[src/rtl/ieee754_div.sv]
// Multi-cycle IEEE-754 single-precision divider: radix-2 restoring, one quotient bit per cycle.
// Denormals flush to zero, truncation rounding, overflow clamps to max finite.
module ieee754_div #(
    parameter int QBITS = 25
) (
    input  logic        clk,
    input  logic        rst_n,
    input  logic        start,
    input  logic [31:0] src_a,
    input  logic [31:0] src_b,
    output logic        busy,
    output logic        done,
    output logic [31:0] dest,
    output logic        div_by_zero,
    output logic        invalid
);
    localparam int CW = $clog2(QBITS);

    typedef enum logic [1:0] {IDLE, DIVIDE, NORM} state_t;

    state_t             state_q, state_d;
    logic               busy_q, busy_d;
    logic               done_q, done_d;
    logic               dz_q, dz_d;
    logic               inv_q, inv_d;
    logic [31:0]        dest_q, dest_d;
    logic               sign_q, sign_d;
    logic [7:0]         ea_q, ea_d;
    logic [7:0]         eb_q, eb_d;
    logic               za_q, za_d;
    logic               zb_q, zb_d;
    logic [QBITS-1:0]   rem_q, rem_d;
    logic [QBITS-2:0]   div_q, div_d;
    logic [QBITS-1:0]   quo_q, quo_d;
    logic [CW-1:0]      cnt_q, cnt_d;

    logic               ge;
    logic [QBITS-1:0]   rem_nxt;
    logic signed [9:0]  exp_w;
    logic [22:0]        frac_w;

    always_comb begin
        ge      = rem_q >= {1'b0, div_q};
        rem_nxt = ge ? (rem_q - {1'b0, div_q}) : rem_q;
        exp_w   = $signed({2'b00, ea_q}) - $signed({2'b00, eb_q})
                + (quo_q[QBITS-1] ? 10'sd127 : 10'sd126);
        frac_w  = quo_q[QBITS-1] ? quo_q[QBITS-2:1] : quo_q[QBITS-3:0];
    end

    always_comb begin
        state_d = state_q;
        busy_d  = busy_q;
        done_d  = 1'b0;
        dz_d    = dz_q;
        inv_d   = inv_q;
        dest_d  = dest_q;
        sign_d  = sign_q;
        ea_d    = ea_q;
        eb_d    = eb_q;
        za_d    = za_q;
        zb_d    = zb_q;
        rem_d   = rem_q;
        div_d   = div_q;
        quo_d   = quo_q;
        cnt_d   = cnt_q;
        case (state_q)
            IDLE: begin
                // busy stays high through the done cycle so a start there is ignored
                if (busy_q) begin
                    busy_d = 1'b0;
                end else if (start) begin
                    busy_d  = 1'b1;
                    dz_d    = 1'b0;
                    inv_d   = 1'b0;
                    sign_d  = src_a[31] ^ src_b[31];
                    ea_d    = src_a[30:23];
                    eb_d    = src_b[30:23];
                    za_d    = (src_a[30:23] == 8'h00);
                    zb_d    = (src_b[30:23] == 8'h00);
                    rem_d   = {1'b0, 1'b1, src_a[22:0]};
                    div_d   = {1'b1, src_b[22:0]};
                    quo_d   = '0;
                    cnt_d   = CW'(QBITS - 1);
                    state_d = (za_d || zb_d) ? NORM : DIVIDE;
                end
            end
            DIVIDE: begin
                rem_d = rem_nxt << 1;
                quo_d = {quo_q[QBITS-2:0], ge};
                cnt_d = cnt_q - 1'b1;
                if (cnt_q == '0) state_d = NORM;
            end
            NORM: begin
                done_d  = 1'b1;
                state_d = IDLE;
                if (za_q && zb_q) begin
                    dest_d = 32'h7FBF_FFFF;
                    inv_d  = 1'b1;
                end else if (zb_q) begin
                    dest_d = {sign_q, 8'hFF, 23'h0};
                    dz_d   = 1'b1;
                end else if (za_q) begin
                    dest_d = {sign_q, 31'h0};
                end else if (exp_w >= 10'sd255) begin
                    dest_d = {sign_q, 8'hFE, 23'h7F_FFFF};
                end else if (exp_w <= 10'sd0) begin
                    dest_d = {sign_q, 31'h0};
                end else begin
                    dest_d = {sign_q, exp_w[7:0], frac_w};
                end
            end
            default: state_d = IDLE;
        endcase
    end

    always_ff @(posedge clk or negedge rst_n) begin
        if (!rst_n) begin
            state_q <= IDLE;
            busy_q  <= 1'b0;
            done_q  <= 1'b0;
            dz_q    <= 1'b0;
            inv_q   <= 1'b0;
            dest_q  <= '0;
            sign_q  <= 1'b0;
            ea_q    <= '0;
            eb_q    <= '0;
            za_q    <= 1'b0;
            zb_q    <= 1'b0;
            rem_q   <= '0;
            div_q   <= '0;
            quo_q   <= '0;
            cnt_q   <= '0;
        end else begin
            state_q <= state_d;
            busy_q  <= busy_d;
            done_q  <= done_d;
            dz_q    <= dz_d;
            inv_q   <= inv_d;
            dest_q  <= dest_d;
            sign_q  <= sign_d;
            ea_q    <= ea_d;
            eb_q    <= eb_d;
            za_q    <= za_d;
            zb_q    <= zb_d;
            rem_q   <= rem_d;
            div_q   <= div_d;
            quo_q   <= quo_d;
            cnt_q   <= cnt_d;
        end
    end

    assign busy        = busy_q;
    assign done        = done_q;
    assign dest        = dest_q;
    assign div_by_zero = dz_q;
    assign invalid     = inv_q;
endmodule

[config.mk]
export PLATFORM = asap7
export DESIGN_NAME = ieee754_div
export DESIGN_NICKNAME = d
export VERILOG_FILES = /design/src/rtl/ieee754_div.sv
export SDC_FILE = /design/constraint.sdc
export NUM_CORES = 1
export LEC_CHECK = 0
export ABC_AREA = 1
export BUFFER_PORTS_ARGS = -buffer_cell BUFx4_ASAP7_75t_R
export CAP_MARGIN = 5
export CORE_AREA = 1 1 16.3 16.5
export CORNER = WC
export CTS_CLUSTER_SIZE = 14
export DETAILED_ROUTE_END_ITERATION = 12
export DIE_AREA = 0 0 17.3 17.5
export GPL_TIMING_DRIVEN = 0
export MAX_ROUTING_LAYER = M5
export PLACE_DENSITY = 0.82
export SLEW_MARGIN = 15
export SYNTH_ARGS = -nofsm -noshare
export SYNTH_HDL_FRONTEND = slang
export SYNTH_SLANG_ARGS = --single-unit
[constraint.sdc]
# times in ps, capacitances in fF
create_clock -name clk -period 1560 [get_ports clk]
set_clock_uncertainty 20 [all_clocks]
set_input_delay 78 -clock clk [delete_from_list [all_inputs] [get_ports clk]]
set_output_delay 78 -clock clk [all_outputs]
set_load 1 [all_outputs]
==> results.sh, run 1 <==
export IMPL_cp_required_ps=1625
export IMPL_r2r_end="dest[21]$_DFFE_PN0P_"
export IMPL_worst_r2r_path_depth=16
export IMPL_rows=57
export IMPL_cp_arrival_ps=863
export IMPL_final_common_cell="BUFx2"
export IMPL_crit_type="reg -> reg"
export IMPL_post_cts_resize_count=0
export IMPL_synth_top_cell_area_share=0.370
export IMPL_grt_pass1_vias=9678
export IMPL_final_antenna_net_count=0
export IMPL_synth_ff_type="DFFASRHQNx1"
export IMPL_setup_worst_path_start_class="register"
export IMPL_cp_startpoint="eb_q[0]$_DFFE_PN0P_"
export IMPL_ys_types=42
export IMPL_slew_viol_final=0
export IMPL_grt_ovfl_total=0
export IMPL_drtPass1Iterations=4
export IMPL_slew_headroom=0.315
export IMPL_clkLatencyLatePin_ps=126
export IMPL_crit_top_cell="OAI21x1"
export IMPL_final_seq_area_um2=51.6
export IMPL_critPathTopFamily="simple AND/OR/NAND/NOR gates"
export IMPL_area_delta_synth_final_pct=23.4
export IMPL_reg2reg_slack_ps=762
export IMPL_cts_root_buf="BUFx4"
export IMPL_holdWs_ps=4.44
export IMPL_final_cells=1543
export IMPL_antenna_cells=0
export IMPL_dp_cells=1419
export IMPL_m2_length_um=969
export IMPL_hold_path_endpoint="rem_q[9]$_DFFE_PN0P_"
export IMPL_hold_viol_final=0
export IMPL_synth_top_area_cell="DFFASRHQNx1"
export IMPL_finalCritPeriodShare=0.511
export IMPL_hold_class="in -> reg"
export IMPL_multi_input_area_um2=74.4
export IMPL_fin_util=0.733
export IMPL_worst_path_max_fanout=10
export IMPL_num_vias=10323
export IMPL_wl_per_cell_um=1.80
export IMPL_h_tree_depth=4
export IMPL_cts_buffers=17
export IMPL_rsz0062_at_grt="no"
export IMPL_gp_congestion=0.636
export IMPL_drt_wl_total_um=2770
export IMPL_seq_area_frac_synth=0.370
export IMPL_vias_per_cell=6.69
export IMPL_drv_cap=0
export IMPL_tightest_slew_ps=219
export IMPL_die_area_um2=303
export IMPL_layout_nets=1486
export IMPL_n_fill_cell=1154
export IMPL_synthTopCellsByArea="DFFASRHQNx1 37%, AOI21x1 8.5%, NOR2x1 7.5%, AO21x1 6.7%, OAI21x1 6.5%"
export IMPL_cp_cell_sequence="INVx1 > NAND2x2 > FAx1 > INVx1 > AOI21x1 > AND2x4 > OAI21x1 > NOR2x2 > NAND2x2 > NOR2x2 > OAI21x1 > OAI21x1 > NAND2x2 > BUFx12f > AOI21x1 > OAI21x1"
export IMPL_port_buffers=102
export IMPL_finalCriticalPeriod_ps=798
export IMPL_ys_seq_elements=136
export IMPL_cts_buffer_depth=2
export IMPL_syn_avg_cell_area_um2=0.131
export IMPL_fmax_mhz=1250
export IMPL_worst_path_max_delay_cell="DFFASRHQNx1"
export IMPL_rr_startpoint="eb_q[0]$_DFFE_PN0P_"
export IMPL_fp_dieH_um=17.5
export IMPL_cpPeakStageDelay_ps=111
export IMPL_fin_tns_setup_ps=0
export IMPL_clkTransAtPathRegs_ps=24
export IMPL_mostFrequentLayoutCells="166 x BUFx2, 149 x INVx1, 136 x DFFASRHQNx1, 136 x TIEHIx1, 119 x NOR2x1"
export IMPL_grt_pass1_wl_um=4570
export IMPL_wl_m3_um=1470
export IMPL_gr_usage_all_layers=0.150
export IMPL_layout_drive_gt1_share=0.334
export IMPL_initial_utilization=0.594
export IMPL_route_m4_wl_um=265
export IMPL_postCtsSetupBuffers=0
export IMPL_path_buf_inv=3
export IMPL_status="finished clean"
export IMPL_synth_area_um2=139
export IMPL_endpoint_kind="register"
export IMPL_drc=0
export IMPL_cts_sinks=136
export IMPL_core_area_um2=234
export IMPL_grt_max_degree=65
export IMPL_hold_depth=4
export IMPL_synthCells=1066
export IMPL_boundaryPins=103
export IMPL_synth_warnings=1
export IMPL_dp_hpwl_um=2120
export IMPL_synthArstFlopShare=1.00
export IMPL_cts_tree="done"
export IMPL_finalSetupViolCount=0
export IMPL_holdBufCountCts=73
export IMPL_drt_iter0_markers=176
export IMPL_holdCritStartpoint="src_a[9]"
export IMPL_dieWidth_um=17.3
==> area by class of cell <==
type	count	area share
clock inverter	8	0.00543
tap	114	0.0193
timing repair buffer	197	0.105
tie	136	0.0346
clock buffer	23	0.0255
inverter	154	0.0399
buffer	78	0.0373
multi-input combinational	697	0.433
sequential	136	0.300
==> through the flow <==
step	worst slack, ps	cell area (µm²)
2_1_floorplan	836	145
3_3_place_gp	782	159
3_5_place_dp	765	160
4_1_cts	755	170
5_1_grt	722	172
6_report	762	172
==> worst register-to-register path: stages (launching register included) <==
cell	delay, ps
DFFASRHQNx1	111
INVx1	37
NAND2x2	32
FAx1	106
INVx1	34
AOI21x1	31
AND2x4	44
OAI21x1	16
NOR2x2	23
NAND2x2	24
NOR2x2	21
OAI21x1	42
OAI21x1	62
NAND2x2	69
BUFx12f	49
AOI21x1	19
OAI21x1	19
==> cells by family (layout without fill, tap and decap cells) <==
logic type | after synthesis | in the layout | synth area share
AOI/OAI and AO/OA | 368 | 368 | 0.286
xor gates and xnor gates | 59 | 59 | 0.0685
adders and majority gates | 5 | 5 | 0.00576
buffers and inverters | 232 | 460 | 0.0953
DFF | 136 | 136 | 0.370
other | 1 | 136 | 0.000314
and+or+nand+nor | 265 | 265 | 0.174
==> state kept, by name, summed over array words and instances (netlist names) <==
name,cells
busy,1
cnt_q,5
dest,32
div_by_zero,1
div_q,24
done,1
ea_q,8
eb_q,8
invalid,1
quo_q,25
rem_q,25
sign_q,1
state_q,2
za_q,1
zb_q,1
==> Yosys cell counts, types with 4 or more instances <==
master	n
AND2x2	52
AND3x1	7
AO21x1	107
AO32x1	26
AOI21x1	101
AOI22x1	9
BUFx2	72
DFFASRHQNx1	136
INVx1	149
NAND2x1	61
NAND2x2	6
NOR2x1	119
NOR2x2	5
OA21x2	39
OAI21x1	77
XNOR2x2	27
XOR2x1	4
XOR2x2	27
==> layer usage <==
layer,track usage,part of all wire
M3,0.251,0.53
M5,0.0217,0.024
M4,0.0255,0.096
M2,0.260,0.35
M7,-,0
M6,-,0
==> worst max-delay path by stage <==
stage / endpoint / depth (start not counted) / slack, ps
after floorplan: dest[0]$_DFFE_PN0P_ / 16 / 836
after global placement: dest[18]$_DFFE_PN0P_ / 16 / 782
after detailed placement: dest[20]$_DFFE_PN0P_ / 16 / 765
after CTS: dest[21]$_DFFE_PN0P_ / 16 / 755
after global routing: dest[21]$_DFFE_PN0P_ / 16 / 722
final: dest[21]$_DFFE_PN0P_ / 16 / 762
Power of run 1 is not shown: default switching activity piles up to over one toggle a cycle in this logic, so the estimate is an artifact.
==> inputs of run 2 (changes only) <==
ABC_AREA = 0   (was 1)
CORE_AREA = 1 1 15.8 16   (was 1 1 16.3 16.5)
DIE_AREA = 0 0 16.8 17   (was 0 0 17.3 17.5)
clock period = 740 ps   (was 1560 ps; I/O delays follow)
==> results.sh, run 2 <==
export IMPL_use_m3=0.276
export IMPL_die_area_um2=286
export IMPL_seq_area_frac_synth=0.400
export IMPL_gp_congestion=0.643
export IMPL_finalSetupViolCount=29
export IMPL_setup_worst_path_start_class="register"
export IMPL_violations="setup timing"
export IMPL_synth_warnings=1
export IMPL_synthTopCellsByCount="136 x DFFASRHQNx1, 109 x INVx1, 88 x AO21x1"
export IMPL_status="finished, violations left"
export IMPL_holdWs_ps=1.40
export IMPL_synthArstFlopShare=1.00
export IMPL_cts_buffer_depth=2
export IMPL_cts_sinks=136
export IMPL_rsz0062_at_grt="yes"
export IMPL_synth_ff_type="DFFASRHQNx1"
export IMPL_synthTopCellsByArea="DFFASRHQNx1 40%, XNOR2x2 7.5%, AO21x1 6.0%, INVx1 3.7%, AND2x2 3.6%"
export IMPL_mostFrequentLayoutCells="223 x BUFx2, 136 x DFFASRHQNx1, 136 x TIEHIx1"
export IMPL_m2_usage=0.274
export IMPL_synthMostInstantiatedCell="DFFASRHQNx1"
export IMPL_dp_hpwl_um=2030
export IMPL_tightest_slew_ps=124
export IMPL_synthCells=904
export IMPL_layout_drive_gt1_share=0.450
export IMPL_ys_seq_elements=136
export IMPL_dieWidth_um=16.8
export IMPL_grtUsagem4=0.0257
export IMPL_cts_tree="done"
export IMPL_finalCriticalPeriod_ps=773
export IMPL_grt_busiest_layer="M3"
export IMPL_worst_path_max_fanout=10
export IMPL_cts_buffers=17
export IMPL_gr_usage_all_layers=0.162
export IMPL_drtPass1Iterations=4
export IMPL_path_buf_inv=2
export IMPL_worst_path_max_delay_cell="DFFASRHQNx1"
export IMPL_drv_cap=0
export IMPL_fp_dieH_um=17
export IMPL_synth_top_cell_area_share=0.400
export IMPL_slew_headroom=0.613
export IMPL_final_cells=1450
export IMPL_finalCritPeriodShare=1.04
export IMPL_synth_area_um2=129
export IMPL_final_common_cell="BUFx2"
export IMPL_layout_nets=1396
export IMPL_n_fill_cell=1026
export IMPL_powerDensity_nw_per_um2=9440
export IMPL_cts_root_buf="BUFx4"
export IMPL_synth_top_area_cell="DFFASRHQNx1"
export IMPL_num_vias=10181
export IMPL_clkLatencyLatePin_ps=126
export IMPL_hold_viol_final=0
export IMPL_critPathTopFamily="compound AO/OA/AOI/OAI gates"
export IMPL_wl_per_cell_um=1.98
export IMPL_boundaryPins=103
export IMPL_antenna_cells=0
export IMPL_drt_wl_total_um=2870
export IMPL_crit_type="reg -> reg"
export IMPL_cp_required_ps=832
export IMPL_grt_max_degree=65
export IMPL_fmax_mhz=1290
export IMPL_power_total_mw=1.58
export IMPL_final_antenna_net_count=0
export IMPL_cp_arrival_ps=865
export IMPL_hold_class="in -> async"
export IMPL_grt_pass1_wl_um=4590
export IMPL_cpPeakStageDelay_ps=88
export IMPL_largest_register_ffs=32
export IMPL_rows=55
export IMPL_area_delta_synth_final_pct=29.6
export IMPL_p_leak_nw=1720
export IMPL_clkTransAtPathRegs_ps=25
export IMPL_initial_utilization=0.589
export IMPL_vias_per_cell=7.02
export IMPL_finalWorstSetupSlack_ps=-33.0
export IMPL_ir_worst_vdd_mv=3.30
export IMPL_port_buffers=102
export IMPL_drt_iter0_markers=215
export IMPL_endpoint_kind="register"
export IMPL_dp_cells=1253
export IMPL_core_area_um2=219
export IMPL_syn_avg_cell_area_um2=0.143
export IMPL_grt_pass1_vias=9595
export IMPL_cp_cell_sequence="INVx1 > NAND2x1 > FAx1 > AND2x2 > AO221x1 > AO221x1 > OA211x2 > XNOR2x1 > OR4x1 > OA211x2 > AND3x1 > OA21x2 > BUFx6f > AO221x2"
export IMPL_ys_types=43
export IMPL_drc=0
export IMPL_grt_ovfl_total=0
export IMPL_slew_viol_final=0
export IMPL_h_tree_depth=4
## run 2: worst paths after layout
| kind | start | to | slack (ps) | depth (start not counted) |
|---|---|---|---|---|
| max | eb_q[0]$_DFFE_PN0P_ | dest[18]$_DFFE_PN0P_ | -33 | 14 |
| min | rst_n | div_q[6]$_DFFE_PN0P_ | 1 | 5 |
| max reg2reg | eb_q[0]$_DFFE_PN0P_ | dest[18]$_DFFE_PN0P_ | -33 | 14 |
| min reg2reg | quo_q[22]$_DFFE_PN0P_ | quo_q[23]$_DFFE_PN0P_ | 69 | 1 |
| max in group asynchronous | rst_n | rem_q[23]$_DFFE_PN0P_ | 550 | 6 |
| min in group clk | src_a[16] | rem_q[16]$_DFFE_PN0P_ | 4 | 4 |
## run 2: worst register-to-register path, stage by stage, from the launching register on
cell         delay (ps)
DFFASRHQNx1          88
INVx1                24
NAND2x1              32
FAx1                 46
AND2x2               46
AO221x1              57
AO221x1              48
OA211x2              63
XNOR2x1              42
OR4x1                69
OA211x2              58
AND3x1               28
OA21x2               48
BUFx6f               37
AO221x2              56
## run 2: final cells by class
cell class,count,area (µm²),share of cell area
tap,110,3.21,0.0192
clock inverter,7,0.642,0.00384
tie,136,5.95,0.0356
buffer,65,5.02,0.0300
inverter,109,4.77,0.0285
sequential,136,51.6,0.309
multi-input combinational,593,67.6,0.405
timing repair buffer,269,23.5,0.141
clock buffer,25,4.78,0.0286
## run 2: repair_timing
item	in CTS	in global routing
hold buffers	147	0
setup buffers	10	8
pin swaps	13	6
cloned	0	0
setup endpoints to repair	24	30
hold endpoints to repair	199	0
gates resized for setup	2	2
## run 2: kinds of logic (layout without fill, tap and decap cells)
family	Yosys count	after routing	synth area share
compound gates	273	273	0.249
flops	136	136	0.400
xor+xnor	77	77	0.0960
fa+ha+maj	16	16	0.0174
other cells	1	136	0.000339
buf+inv	174	475	0.0755
simple gates	227	227	0.162
## run 2: report_power, final
group | total, mW | internal [mW] | leakage, nW | switching (mW)
clock network | 0.176 | 0.108 | 108 | 0.0687
registers | 0.329 | 0.263 | 306 | 0.0662
logic | 1.07 | 0.596 | 1300 | 0.474
total | 1.58 | 0.966 | 1720 | 0.608
## run 2: metal layers
metal	wire [µm]	part of all wire
M2	950	0.33
M3	1530	0.53
M4	325	0.11
M5	67	0.023
M6	0	0
M7	0	0
## run 2: through the flow
| stage | utilization | TNS [ps] | area [µm²] | setup WS (ps) |
|---|---|---|---|---|
| detailed placement | 0.682 | -962 | 149 | -46.7 |
| CTS | 0.760 | -489 | 166 | -24.8 |
| floorplan | - | 0 | 135 | 1.02 |
| global placement | 0.678 | -782 | 148 | -38.5 |
| global route | 0.763 | -1005 | 167 | -43.9 |
| finish | 0.763 | -700 | 167 | -33.0 |
(Power assumes the default switching activity.)
